--- src/rtl/fp_pkg.sv ---
// Shared binary32 definitions for the ALU floating-point units.
package fp_pkg;

  localparam int EXP_W = 8;
  localparam int FRC_W = 23;
  localparam int BIAS  = 127;

  localparam logic [31:0] QNAN = 32'h7FC0_0000;
  localparam logic [31:0] PINF = 32'h7F80_0000;
  localparam logic [31:0] MAXF = 32'h7F7F_FFFF;

  typedef struct packed {
    logic             sign;
    logic [EXP_W-1:0] exp;
    logic [FRC_W-1:0] frc;
  } fp32_t;

  typedef enum logic [2:0] {
    RM_RNE = 3'b000,
    RM_RTZ = 3'b001,
    RM_RDN = 3'b010,
    RM_RUP = 3'b011,
    RM_RMM = 3'b100
  } rmode_e;

  typedef enum logic [1:0] {
    S_IDLE,
    S_DIV,
    S_ROUND,
    S_DONE
  } state_e;

  // Subnormals count as zero: the units never operate on them.
  function automatic logic is_zero(input fp32_t a);
    return a.exp == '0;
  endfunction

  function automatic logic is_inf(input fp32_t a);
    return (a.exp == '1) && (a.frc == '0);
  endfunction

  function automatic logic is_nan(input fp32_t a);
    return (a.exp == '1) && (a.frc != '0);
  endfunction

  function automatic rmode_e decode_rmode(input logic [2:0] m);
    if (m > 3'd4) return RM_RNE;
    return rmode_e'(m);
  endfunction

endpackage

--- src/rtl/fp_round.sv ---
// Combinational binary32 rounder with overflow saturation and flush-to-zero.
module fp_round
  import fp_pkg::*;
(
  input  logic              i_sign,
  input  logic signed [9:0] i_exp,
  input  logic [23:0]       i_mant,
  input  logic              i_g,
  input  logic              i_r,
  input  logic              i_s,
  input  logic [2:0]        i_rmode,
  output logic [31:0]       o_z,
  output logic              o_ovrf,
  output logic              o_udrf
);

  rmode_e            w_mode;
  logic              w_any;
  logic              w_inc;
  logic [24:0]       w_sum;
  logic [22:0]       w_frc;
  logic signed [9:0] w_exp;
  logic              w_to_inf;

  assign w_mode = decode_rmode(i_rmode);
  assign w_any  = i_g | i_r | i_s;

  always_comb begin
    w_inc = 1'b0;
    case (w_mode)
      RM_RTZ:  w_inc = 1'b0;
      RM_RDN:  w_inc = i_sign & w_any;
      RM_RUP:  w_inc = ~i_sign & w_any;
      RM_RMM:  w_inc = i_g;
      default: w_inc = i_g & (i_r | i_s | i_mant[0]);
    endcase
  end

  // A carry out of the mantissa leaves 1.000..0, so only the exponent moves.
  assign w_sum = {1'b0, i_mant} + {24'd0, w_inc};
  assign w_frc = w_sum[24] ? w_sum[23:1] : w_sum[22:0];
  assign w_exp = i_exp + {9'd0, w_sum[24]};

  assign w_to_inf = (w_mode == RM_RNE) || (w_mode == RM_RMM) ||
                    ((w_mode == RM_RUP) && !i_sign) ||
                    ((w_mode == RM_RDN) && i_sign);

  always_comb begin
    o_ovrf = 1'b0;
    o_udrf = 1'b0;
    o_z    = {i_sign, w_exp[7:0], w_frc};
    if (w_exp >= 10'sd255) begin
      o_ovrf = 1'b1;
      o_z    = w_to_inf ? {i_sign, PINF[30:0]} : {i_sign, MAXF[30:0]};
    end else if (w_exp <= 10'sd0) begin
      o_udrf = 1'b1;
      o_z    = {i_sign, 31'd0};
    end
  end

endmodule

--- src/rtl/fp_div_iter.sv ---
// Iterative binary32 divider: radix-2 restoring mantissa division, one quotient bit per cycle.
module fp_div_iter
  import fp_pkg::*;
(
  input  logic        clk,
  input  logic        rst_n,
  input  logic        start,
  output logic        in_ready,
  input  logic [31:0] fp_X,
  input  logic [31:0] fp_Y,
  input  logic [2:0]  r_mode,
  output logic        out_valid,
  input  logic        out_ready,
  output logic [31:0] fp_Z,
  output logic        ovrf,
  output logic        udrf,
  output logic        div_zero
);

  state_e            r_state;
  state_e            w_next;
  logic              r_sign;
  logic signed [9:0] r_exp;
  logic [24:0]       r_rem;
  logic [23:0]       r_divisor;
  logic [25:0]       r_quo;
  logic [4:0]        r_cnt;
  logic [2:0]        r_rmode;
  logic [31:0]       r_z;
  logic              r_ovrf;
  logic              r_udrf;
  logic              r_dz;

  fp32_t             w_x;
  fp32_t             w_y;
  logic              w_sign;
  logic              w_zx, w_zy, w_ix, w_iy, w_nx, w_ny;
  logic              w_special;
  logic [31:0]       w_spec_z;
  logic              w_spec_dz;
  logic [23:0]       w_mx;
  logic [23:0]       w_my;
  logic              w_adj;
  logic [24:0]       w_rem_init;
  logic signed [9:0] w_exp_init;
  logic              w_rem_ge;
  logic [24:0]       w_diff;
  logic [24:0]       w_rem_next;
  logic [31:0]       w_round_z;
  logic              w_round_ovrf;
  logic              w_round_udrf;

  assign w_x    = fp_X;
  assign w_y    = fp_Y;
  assign w_sign = w_x.sign ^ w_y.sign;
  assign w_zx   = is_zero(w_x);
  assign w_zy   = is_zero(w_y);
  assign w_ix   = is_inf(w_x);
  assign w_iy   = is_inf(w_y);
  assign w_nx   = is_nan(w_x);
  assign w_ny   = is_nan(w_y);

  assign w_special = w_zx | w_zy | w_ix | w_iy | w_nx | w_ny;

  always_comb begin
    w_spec_z  = QNAN;
    w_spec_dz = 1'b0;
    if (w_nx || w_ny || (w_zx && w_zy) || (w_ix && w_iy)) begin
      w_spec_z = QNAN;
    end else if (w_ix) begin
      w_spec_z = {w_sign, PINF[30:0]};
    end else if (w_iy) begin
      w_spec_z = {w_sign, 31'd0};
    end else if (w_zy) begin
      w_spec_z  = {w_sign, PINF[30:0]};
      w_spec_dz = 1'b1;
    end else begin
      w_spec_z = {w_sign, 31'd0};
    end
  end

  // Pre-align so the first quotient bit is always the integer 1.
  assign w_mx       = {1'b1, w_x.frc};
  assign w_my       = {1'b1, w_y.frc};
  assign w_adj      = w_mx < w_my;
  assign w_rem_init = w_adj ? {w_mx, 1'b0} : {1'b0, w_mx};
  assign w_exp_init = {2'b00, w_x.exp} - {2'b00, w_y.exp} + 10'd127 - {9'd0, w_adj};

  assign w_rem_ge   = r_rem >= {1'b0, r_divisor};
  assign w_diff     = w_rem_ge ? (r_rem - {1'b0, r_divisor}) : r_rem;
  assign w_rem_next = w_diff << 1;

  fp_round u_round (
    .i_sign  (r_sign),
    .i_exp   (r_exp),
    .i_mant  (r_quo[25:2]),
    .i_g     (r_quo[1]),
    .i_r     (r_quo[0]),
    .i_s     (r_rem != '0),
    .i_rmode (r_rmode),
    .o_z     (w_round_z),
    .o_ovrf  (w_round_ovrf),
    .o_udrf  (w_round_udrf)
  );

  always_ff @(posedge clk or negedge rst_n) begin
    if (!rst_n) r_state <= S_IDLE;
    else        r_state <= w_next;
  end

  always_comb begin
    w_next    = r_state;
    in_ready  = 1'b0;
    out_valid = 1'b0;
    case (r_state)
      S_IDLE: begin
        in_ready = 1'b1;
        if (start) w_next = w_special ? S_DONE : S_DIV;
      end
      S_DIV: begin
        if (r_cnt == 5'd25) w_next = S_ROUND;
      end
      S_ROUND: w_next = S_DONE;
      S_DONE: begin
        out_valid = 1'b1;
        if (out_ready) w_next = S_IDLE;
      end
      default: w_next = S_IDLE;
    endcase
  end

  always_ff @(posedge clk or negedge rst_n) begin
    if (!rst_n) begin
      r_sign    <= 1'b0;
      r_exp     <= '0;
      r_rem     <= '0;
      r_divisor <= '0;
      r_quo     <= '0;
      r_cnt     <= '0;
      r_rmode   <= '0;
      r_z       <= '0;
      r_ovrf    <= 1'b0;
      r_udrf    <= 1'b0;
      r_dz      <= 1'b0;
    end else begin
      case (r_state)
        S_IDLE: begin
          if (start) begin
            r_sign  <= w_sign;
            r_rmode <= r_mode;
            if (w_special) begin
              r_z    <= w_spec_z;
              r_dz   <= w_spec_dz;
              r_ovrf <= 1'b0;
              r_udrf <= 1'b0;
            end else begin
              r_rem     <= w_rem_init;
              r_divisor <= w_my;
              r_exp     <= w_exp_init;
              r_quo     <= '0;
              r_cnt     <= '0;
            end
          end
        end
        S_DIV: begin
          r_rem <= w_rem_next;
          r_quo <= {r_quo[24:0], w_rem_ge};
          r_cnt <= r_cnt + 5'd1;
        end
        S_ROUND: begin
          r_z    <= w_round_z;
          r_ovrf <= w_round_ovrf;
          r_udrf <= w_round_udrf;
          r_dz   <= 1'b0;
        end
        default: ;
      endcase
    end
  end

  assign fp_Z     = r_z;
  assign ovrf     = r_ovrf;
  assign udrf     = r_udrf;
  assign div_zero = r_dz;

endmodule

--- config.mk ---
export PLATFORM = asap7
export DESIGN_NAME = fp_div_iter
export DESIGN_NICKNAME = d
export VERILOG_FILES = /design/src/rtl/fp_pkg.sv /design/src/rtl/fp_round.sv /design/src/rtl/fp_div_iter.sv
export SDC_FILE = /design/constraint.sdc
export NUM_CORES = 1
export LEC_CHECK = 0
export BUFFER_PORTS_ARGS = -buffer_cell BUFx2_ASAP7_75t_R
export CAP_MARGIN = 30
export CORE_MARGIN = 1.5
export CORE_UTILIZATION = 45
export CORNER = BC
export CTS_CLUSTER_DIAMETER = 25
export DETAILED_ROUTE_END_ITERATION = 8
export PLACE_DENSITY = 0.71
export SLEW_MARGIN = 5
export SYNTH_ARGS = -nofsm -noshare
export SYNTH_HDL_FRONTEND = slang
export SYNTH_SLANG_ARGS = --single-unit
--- constraint.sdc ---
# times in ps, capacitances in fF
create_clock -name clk -period 490 [get_ports clk]
set_input_delay 24.5 -clock clk [delete_from_list [all_inputs] [get_ports clk]]
set_output_delay 24.5 -clock clk [all_outputs]
set_load 1 [all_outputs]
==> flow_summary_export.csv, run 1 <==
group,metric,value,unit
status,status,"completed",
critical_path,path_class,"flop to flop",
worst_hold_path,holdCritPathClass,"primary input to flop",
timing,maxSlewHeadroom,30.57,%
timing,period_minus_slack,443.6,ps
die,rows,65,
timing,slew_viol_final,0,
drt,remaining_drc_errors,0,
synth,synth_top_area_cell,"DFFASRHQNx1",
synth,async_reset_ff_share,100.0,%
cts,h-tree-depth,4,
global_route,grt_pass1_wl,5021,um
cts,clk_path_buf_depth,2,
timing,rsz0062_at_grt,"no",
power_and_ir_drop,power.density,20020,nW/um^2
cts,root_buffer,"BUFx4",
die,die_h,20.73,um
cts,postCtsSetupBuffers,0,
timing,max_freq,2.254,GHz
cts,cts_tree,"done",
synth,syn_avg_cell_area,0.1350,sq um
cts,cts_sinks,131,
cts,cts_buffers,17,
drt,drtPass1Iterations,4,
layout,fillers,1585,
worst_hold_path,hold_depth,4,
critical_path,cp.required,538,ps
die,io_pins,108,
timing,tightest_slew,222.2,ps
die,core_area,310.8,sq um
die,start_util,45.52,%
cts,clk_pin_slew,14,ps
synth,ys_ff_latch,131,
critical_path,worst-path-max-fanout,18,
layout,synthToLayoutAreaGrowth,18.38,%
drt,ant_nets,0,
critical_path,worstSetupStartpointType,"flop",
global_route,track_usage,8.888,%
cts,clk_latency,64,ps
drt,drtIter0Drc,259,
synth,synth_most_common_cell,"INVx1",
timing,period_share,90.53,%
critical_path,crit_path_end,"r_rem[22]",
synth,synth.distinct_cells,42,
timing,hold_viol,0,
critical_path,max_stage_delay,43,ps
layout,final_nets,1404,
global_route,grt_pass1_vias,9715,
power_and_ir_drop,vdd_drop_max,6.234,mV
drt,vias,10760,
layout,final_layout_size_suffix_gt1_share,37.80,%
layout,finish.utilization,53.88,%
critical_path,r2r_cells,18,
power_and_ir_drop,leakagePower,89.44,nW
synth,netlist_top_cells_count,"INVx1, DFFASRHQNx1, AO21x1",
layout,antennaDiodeCount,0,
placement,gp_congestion,0.5784,
placement,port_buffers,107,
drt,wl_per_cell,2.174,um
critical_path,worstSetupEndpointType,"flop",
critical_path,crit_start,"r_divisor[0]",
drt,routed_wl,3187,um
synth,synth.top_cell.area_share,35.10,%
placement,hpwl,2390,um
synth,ys_seq_area_share,35.10,%
critical_path,cp_common_cell,"INVx1",
global_route,overflow,0,
critical_path,worstPathArrival,492,ps
drt,viasPerCell,7.340,
synth,syn_inst,1048,
synth,ys_top_cells_by_area,"DFFASRHQNx1, XNOR2x2, AO21x1",
critical_path,ff2ff_setup_slack,46,ps
critical_path,r2r-end,"r_rem[22]",
timing,fin_worst_skew,5.586,ps
job,cap_viol_max_count,0,
die,die_x,20.73,um
critical_path,r2r_start,"r_divisor[0]",
synth,synthFlopType,"DFFASRHQNx1",
die,dieArea,429.8,sq um
critical_path,path_cells,"INVx1, AND2x2, FAx1, INVx1, FAx1, INVx1, OAI21x1, AO221x1, OA211x2, OR4x1, OA211x2, OR4x1, NAND3x1, AO21x1, NAND2x1, AND2x2, XNOR2x2, AO221x1",
global_route,grt_max_degree,93,
synth,syn_area,141.5,sq um
synth,yosys_warnings,1,
timing,fin_tns_setup,0,ps
timing,setup_viol,0,
critical_path,critPathSlowestCell,"DFFASRHQNx1",
==> sequential cells by signal (all words and copies together), names as in the netlist <==
register	cells
fp_Z	32
r_quo	26
r_rem	25
r_divisor	24
r_exp	10
r_cnt	5
r_rmode	3
r_state	2
div_zero	1
ovrf	1
r_sign	1
udrf	1
==> what timing repair did <==
action,in CTS,in global routing
resized for setup,0,0
hold buffers,67,2
endpoints found under the hold margin,73,4
==> where the power goes <==
group          internal [mW]  leakage [nW]  switching (mW)
clock                  0.224          4.78           0.218
sequential             0.671          14.8           0.271
combinational           1.13          69.9           0.837
total                   2.03          89.4            1.33
==> critical path, delay by kind of cell (launching register included) <==
kind | cells | cell delay, ps
AND/OR/NAND/NOR | 6 | 163
adder cells (fa/ha/maj) | 2 | 27
XOR/XNOR | 1 | 20
buffers and inverters | 3 | 43
AO/OA/AOI/OAI | 6 | 128
flip-flops | 1 | 43
==> worst min path at each step <==
stage / from / to / slack, ps
after floorplan: rst_n / div_zero / 8
after global placement: rst_n / fp_Z[8] / 37
after detailed placement: rst_n / fp_Z[8] / 37
after CTS: fp_X[16] / r_rem[16] / 0.0004
after global routing: fp_X[5] / r_rem[6] / 0.2
final: fp_X[16] / r_rem[16] / 2
==> per-stage QoR <==
stage	std cells	hold slack, ps	area (sq um)	total power [mW]	setup slack, ps
after floorplan	1178	7.597	147.2	2.694	76.80
final	1466	2.120	167.5	3.354	46.43
after CTS	1464	0.0004025	167.3	3.356	47.18
after global routing	1466	0.1978	167.5	3.470	34.28
after detailed placement	1365	37.35	155.2	2.897	51.25
after global placement	1364	36.60	155.0	2.876	58.78
==> cell type report <==
cell class              instances  area, sq um  area share (%)
multi-input cells             713        80.85           48.27
tie cells                     131        5.730           3.421
clock inverters                15        3.907           2.333
inverters                     142        6.211           3.708
clock buffers                  17        3.368           2.011
well taps                     130        3.791           2.263
flip-flops and latches        131        49.66           29.65
repair buffers                187        13.98           8.348
==> cell usage in the layout, fill, tap and decap left out, types with 3 or more instances in the layout <==
master	instances
CKINVDCx6p67	7
OR2x2	19
OAI21x1	15
AO221x2	15
OA21x2	51
AO21x1	101
BUFx2	175
AOI21x1	15
AND3x1	51
NAND2x1	55
INVx5	4
OAI22x1	29
OA22x2	10
BUFx10	17
OA211x2	23
OR5x1	12
FAx1	10
AND5x1	6
AO32x1	7
INVx1	142
AND2x2	51
AOI221x1	3
XOR2x2	27
DFFASRHQNx1	131
NOR2x1	26
TIEHIx1	131
MAJx2	21
OR3x1	26
NAND3x1	3
BUFx3	10
AO22x1	9
AND4x1	13
XNOR2x2	60
AO221x1	10
AOI211x1	3
AOI22x1	11
OR4x1	20
==> layer usage <==
metal	global-route usage (%)	vias to the layer above	wire length, um	share of wire, %
M6	0	0	0	0
M7	0	-	0	0
M1	-	4047	-	-
M3	18.00	663	1552	49
M4	2.564	58	335	11
M5	1.416	0	49	1.5
M2	21.25	5992	1249	39
==> logic make-up (layout without fill, tap and decap cells) <==
family,count (synthesis),count (layout),synth area share [%]
other,1,131,0.03092
AOI/OAI and AO/OA,306,306,24.95
xor gates and xnor gates,87,87,9.862
and+or+nand+nor,289,289,18.94
DFF,131,131,35.10
buffers and inverters,203,361,7.729
adders and majority gates,31,31,3.390
Power figures use the tool's default switching activity.
==> run 2: changes to the inputs <==
- CTS_CLUSTER_DIAMETER: 25 -> not set
- MAX_ROUTING_LAYER: not set -> M5
- REMOVE_ABC_BUFFERS: not set -> 1
==> run 2 against run 1 <==
Net effect:
- worst setup slack gained 3.1 ps
- final cell count fell by 0.27%
- combinational power about the same
- count of clock-buffer cells in the layout rose by 1
- first-iteration DRC count shrank 12%
- die area is the same
- non-clock buffer count is 3 lower
- via count rose by 0.14%
- wire length grew 1.6%
- hold slack better by 0.62 ps
- clock power is 6.1% lower
- global-route usage increased by 2.9 points
- critical path type unchanged
- largest power group unchanged
- highest routed layer unchanged
==> flow_summary_export.csv, run 2 (same netlist as run 1, synthesis figures left out) <==
group,metric,value,unit
cts,clk_latency,64,ps
timing,fin_tns_setup,0,ps
die,rows,65,
placement,gp_congestion,0.6506,
die,core_area,310.8,sq um
cts,postCtsSetupBuffers,0,
power_and_ir_drop,pwr-share-comb,59.3,%
die,die_h,20.73,um
timing,hold_viol,0,
global_route,overflow,0,
timing,rsz0062_at_grt,"no",
critical_path,cp_common_cell,"INVx1",
power_and_ir_drop,seqPwrFrac,28.3,%
layout,fillers,1614,
critical_path,path_cells,"INVx1, AND2x2, FAx1, INVx1, FAx1, INVx1, OAI21x1, AO221x1, OA211x2, OR4x1, OA211x2, OR4x1, NAND3x1, AO21x1, NAND2x1, AND2x2, XNOR2x2, AO221x1",
power_and_ir_drop,internal_power,2.032,mW
critical_path,r2r_start,"r_divisor[0]",
global_route,grt_pass1_wl,5064,um
timing,finalWorstSetupSlack,49.51,ps
cts,cts_tree,"done",
critical_path,cp.required,538,ps
cts,root_buffer,"BUFx4",
layout,synthToLayoutAreaGrowth,16.80,%
job,cap_viol_max_count,0,
timing,max_freq,2.270,GHz
layout,finish.utilization,53.16,%
critical_path,r2r_cells,18,
layout,final_nets,1401,
layout,fin_area,165.3,sq um
drt,drtPass1Iterations,5,
critical_path,critPathSlowestCell,"DFFASRHQNx1",
power_and_ir_drop,clkPwrFrac,12.4,%
placement,dp_cells,1364,
placement,placed_area,155.3,sq um
layout,finalNonFillerCells,1462,
power_and_ir_drop,power.density,20170,nW/um^2
critical_path,ff2ff_setup_slack,50,ps
drt,wl_per_cell,2.215,um
cts,clk_pin_slew,13,ps
die,start_util,45.52,%
die,io_pins,108,
global_route,track_usage,11.77,%
critical_path,worstSetupStartpointType,"flop",
global_route,grt_max_degree,56,
power_and_ir_drop,vdd_drop_max,4.884,mV
worst_hold_path,holdCritPathClass,"primary input to flop",
cts,clk_path_buf_depth,2,
layout,largest_reg_flops,32,
critical_path,r2r-end,"r_rem[22]",
layout,layout_common_cells,"BUFx2, INVx1, DFFASRHQNx1, TIEHIx1, AO21x1",
critical_path,worstPathArrival,488,ps
drt,drtIter0Drc,228,
worst_hold_path,hp-start,"fp_X[21]",
timing,period_minus_slack,440.5,ps
cts,cts_sinks,131,
critical_path,worstSetupEndpointType,"flop",
layout,seq_area,49.66,sq um
critical_path,worst-path-max-fanout,18,
placement,port_buffers,107,
drt,viasPerCell,7.370,
layout,layout_commonest_cell,"BUFx2",
status,status,"completed",
cts,cts_resized,0,
global_route,grt_pass1_vias,9910,
placement,dpl_worst_slack,54.53,ps
layout,antennaDiodeCount,0,
timing,slew_viol_final,0,
die,die_x,20.73,um
cts,cts_hold_repair.buffers,67,
timing,fin_worst_skew,4.430,ps
timing,setup_viol,0,
cts,cts_buffers,17,
critical_path,path_class,"flop to flop",
power_and_ir_drop,leakagePower,89.16,nW
timing,tightest_slew,203.1,ps
drt,vias,10780,
placement,hpwl,2420,um
layout,final_layout_size_suffix_gt1_share,37.61,%
cts,h-tree-depth,4,
power_and_ir_drop,power.switching,1.301,mW
drt,routed_wl,3238,um
layout,multi_input_area,80.85,sq um
critical_path,max_stage_delay,43,ps
worst_hold_path,holdPathEnd,"r_rem[22]",
die,dieArea,429.8,sq um
timing,period_share,89.90,%
drt,remaining_drc_errors,0,
power_and_ir_drop,sw_frac_of_total,39.03,%
drt,ant_nets,0,
timing,maxSlewHeadroom,36.53,%
worst_hold_path,hold_depth,3,
==> run 2: changes by cell type in the layout (fill, tap and decap cells not counted), moves of 2 or more <==
| cell | delta |
|---|---|
| CKINVDCx6p67 | -6 |
| INVx3 | +4 |
| BUFx2 | -2 |
| BUFx3 | -2 |
| CKINVDCx8 | -2 |
| INVx5 | +2 |
==> run 2: power by group through the flow <==
stage	Clock, mW	Combinational, mW	Sequential, mW
floorplan	0	1.72	0.909
global placement	0	1.93	0.947
detailed placement	0	1.96	0.949
CTS	0.417	1.98	0.941
global route	0.430	2.05	0.957
finish	0.415	1.98	0.943
==> run 2: metrics by stage <==
step	hold slack [ps]	total power [mW]
finish	2.744	3.333
global route	0.04340	3.442
CTS	0.8337	3.334
detailed placement	35.24	2.905
global placement	37.84	2.881
floorplan	7.597	2.632
==> run 2: worst max-delay path, delay by kind of cell, from the launching register on <==
family / cells / cell delay [ps]
AND/OR/NAND/NOR: 6 / 162
AO/OA/AOI/OAI: 6 / 129
flip-flops: 1 / 43
buffers and inverters: 3 / 42
adder cells (fa/ha/maj): 2 / 27
XOR/XNOR: 1 / 20
==> run 2: final cells by class <==
type | instances | area share [%]
Inverter | 142 | 3.759
Tap cell | 130 | 2.294
Timing Repair Buffer | 184 | 8.461
Sequential cell | 131 | 30.05
Clock buffer | 18 | 2.179
Tie cell | 131 | 3.467
Multi-Input combinational cell | 713 | 48.92
Clock inverter | 13 | 0.8647
==> run 2: worst max-delay path by stage <==
| stage | start | end | cells past startpoint |
|---|---|---|---|
| after floorplan | r_divisor[0] | r_rem[22] | 18 |
| after global placement | r_divisor[0] | r_rem[22] | 18 |
| after detailed placement | r_divisor[0] | r_rem[22] | 18 |
| after CTS | r_divisor[0] | r_rem[22] | 18 |
| after global routing | r_divisor[0] | r_rem[22] | 18 |
| final | r_divisor[0] | r_rem[22] | 18 |
==> run 2: layer usage <==
metal / part of all wire, % / vias to the layer above / track usage (%) / wire, um
M7: 0 / - / - / 0
M4: 8.9 / 81 / 2.134 / 287
M6: 0 / 0 / - / 0
M2: 38 / 6000 / 20.76 / 1226
M1: - / 4039 / - / -
M3: 51 / 655 / 19.05 / 1648
M5: 2.3 / 0 / 1.910 / 76
==> run 3: changes to the inputs <==
- CAP_MARGIN: 30 -> not set
- CELL_PAD_IN_SITES_DETAIL_PLACEMENT: not set -> 0
- CELL_PAD_IN_SITES_GLOBAL_PLACEMENT: not set -> 1
- CORE_UTILIZATION: 45 -> 49
- PLACE_DENSITY: 0.71 -> 0.9
==> run 3 against run 2 <==
Net effect:
- total power grew 0.90%
- die area shrank 7.0%
- clock power up 7.0%
- combinational power hardly changed
- final area is 0.11% lower
- first-iteration DRC count up 32%
- register-to-register slack hardly changed
- count of clock-buffer cells in the layout is 6 higher
- via count is 0.71% lower
==> flow_summary_export.csv, run 3 (same netlist as run 1, synthesis figures left out) <==
group,metric,value,unit
status,status,"completed",
critical_path,crit_start,"r_divisor[0]",
critical_path,crit_path_end,"r_rem[22]",
placement,port_buffers,107,
layout,finalNonFillerCells,1456,
layout,largest_reg_flops,32,
critical_path,r2r_cells,18,
layout,final_nets,1400,
placement,gp_congestion,0.6471,
global_route,grt_pass1_wl,4978,um
layout,synthToLayoutAreaGrowth,16.66,%
critical_path,ff2ff_setup_slack,49,ps
critical_path,worst-path-max-fanout,18,
die,dieArea,399.7,sq um
job,cap_viol_max_count,0,
timing,slew_viol_final,0,
timing,fin_worst_skew,4.986,ps
cts,root_buffer,"BUFx4",
drt,wl_per_cell,2.185,um
critical_path,worstSetupStartpointType,"flop",
drt,drtPass1Iterations,4,
cts,cts_resized,0,
cts,clk_pin_slew,12,ps
cts,cts_tree,"done",
critical_path,worstPathArrival,487,ps
global_route,grt_max_degree,79,
timing,setup_viol,0,
drt,ant_nets,0,
layout,fin_area,165.1,sq um
die,start_util,49.85,%
die,core_area,283.8,sq um
placement,dp_cells,1359,
timing,hold_viol,0,
drt,drtIter0Drc,302,
layout,layout_commonest_cell,"BUFx2",
power_and_ir_drop,leakagePower,89.41,nW
global_route,grt_pass1_vias,9817,
die,die_x,19.99,um
timing,period_share,89.99,%
timing,hold_ws,3.197,ps
cts,clk_latency,63,ps
layout,layout_common_cells,"BUFx2, INVx1, DFFASRHQNx1, TIEHIx1, AO21x1",
die,io_pins,108,
worst_hold_path,holdCritPathClass,"primary input to flop",
critical_path,r2r_start,"r_divisor[0]",
drt,remaining_drc_errors,0,
die,rows,62,
critical_path,r2r-end,"r_rem[22]",
placement,placed_area,155.0,sq um
global_route,track_usage,12.29,%
timing,rsz0062_at_grt,"no",
critical_path,cp.required,536,ps
drt,vias,10700,
cts,cts_buffers,17,
cts,h-tree-depth,4,
layout,antennaDiodeCount,0,
cts,cts_sinks,131,
layout,final_layout_size_suffix_gt1_share,37.61,%
timing,fin_tns_setup,0,ps
drt,routed_wl,3182,um
critical_path,path_class,"flop to flop",
timing,period_minus_slack,440.9,ps
die,die_h,19.99,um
timing,tightest_slew,227.8,ps
global_route,overflow,0,
critical_path,worstSetupEndpointType,"flop",
timing,maxSlewHeadroom,28.80,%
timing,max_freq,2.268,GHz
placement,hpwl,2378,um
cts,clk_path_buf_depth,2,
power_and_ir_drop,power.density,20370,nW/um^2
drt,viasPerCell,7.348,
power_and_ir_drop,vdd_drop_max,6.063,mV
## run 3: changes by cell type in the layout (fill, tap and decap cells not counted), sizes merged
cell	change
BUF	+5
CKINVDC	-1
INV	-4
## run 3: worst min path at each step
stage | startpoint | end | slack, ps | depth (start not counted)
detailed placement | r_quo[25] | r_quo[25] | 39 | 1
CTS | rst_n | fp_Z[25] | 0.3 | 2
floorplan | rst_n | div_zero | 8 | 0
global route | fp_Y[7] | r_divisor[7] | 1 | 4
global placement | r_quo[25] | r_quo[25] | 38 | 1
finish | fp_Y[7] | r_divisor[7] | 3 | 4
## run 3: through the flow
stage | utilization [%] | power, mW | setup WS, ps
finish | 58.15 | 3.363 | 49.05
global route | 58.15 | 3.470 | 35.42
detailed placement | 54.62 | 2.903 | 55.77
floorplan | - | 2.632 | 55.45
CTS | 58.05 | 3.359 | 51.04
global placement | 54.54 | 2.881 | 59.15
## run 3: layout make-up
type,instances,area (sq um)
well taps,124,3.616
multi-input cells,713,80.85
repair buffers,183,13.72
flip-flops and latches,131,49.66
fillers,1513,118.8
clock buffers,24,4.520
clock inverters,8,0.7582
tie cells,131,5.730
inverters,142,6.211
## run 3: what timing repair did
item	in CTS	in global routing
hold endpoints to repair	37	7
setup buffers	0	0
endpoints found under the setup margin	0	0
hold buffers	61	4
## run 3: worst max-delay path, stage by stage (launching register included)
cell and delay, ps:
DFFASRHQNx1 42, INVx1 11, AND2x2 17, FAx1 12, INVx1 13, FAx1 15
INVx1 18, OAI21x1 12, AO221x1 27, OA211x2 30, OR4x1 29, OA211x2 24
OR4x1 33, NAND3x1 16, AO21x1 18, NAND2x1 36, AND2x2 31, XNOR2x2 20
AO221x1 18
## run 3: layer usage
metal	GRT usage [%]	vias up	part of all wire [%]	routed length, um
M7	-	-	0	0
M6	-	0	0	0
M5	2.353	0	2.8	88
M4	2.417	78	11	364
M3	19.45	689	50	1578
M2	21.66	5892	36	1150
M1	-	4039	-	-
## run 3: where the power goes
group / leakage, nW / switching (mW) / internal (mW)
Combinational: 69.8 / 0.842 / 1.13
Sequential: 14.8 / 0.271 / 0.672
Clock: 4.84 / 0.178 / 0.266
Total: 89.4 / 1.29 / 2.07
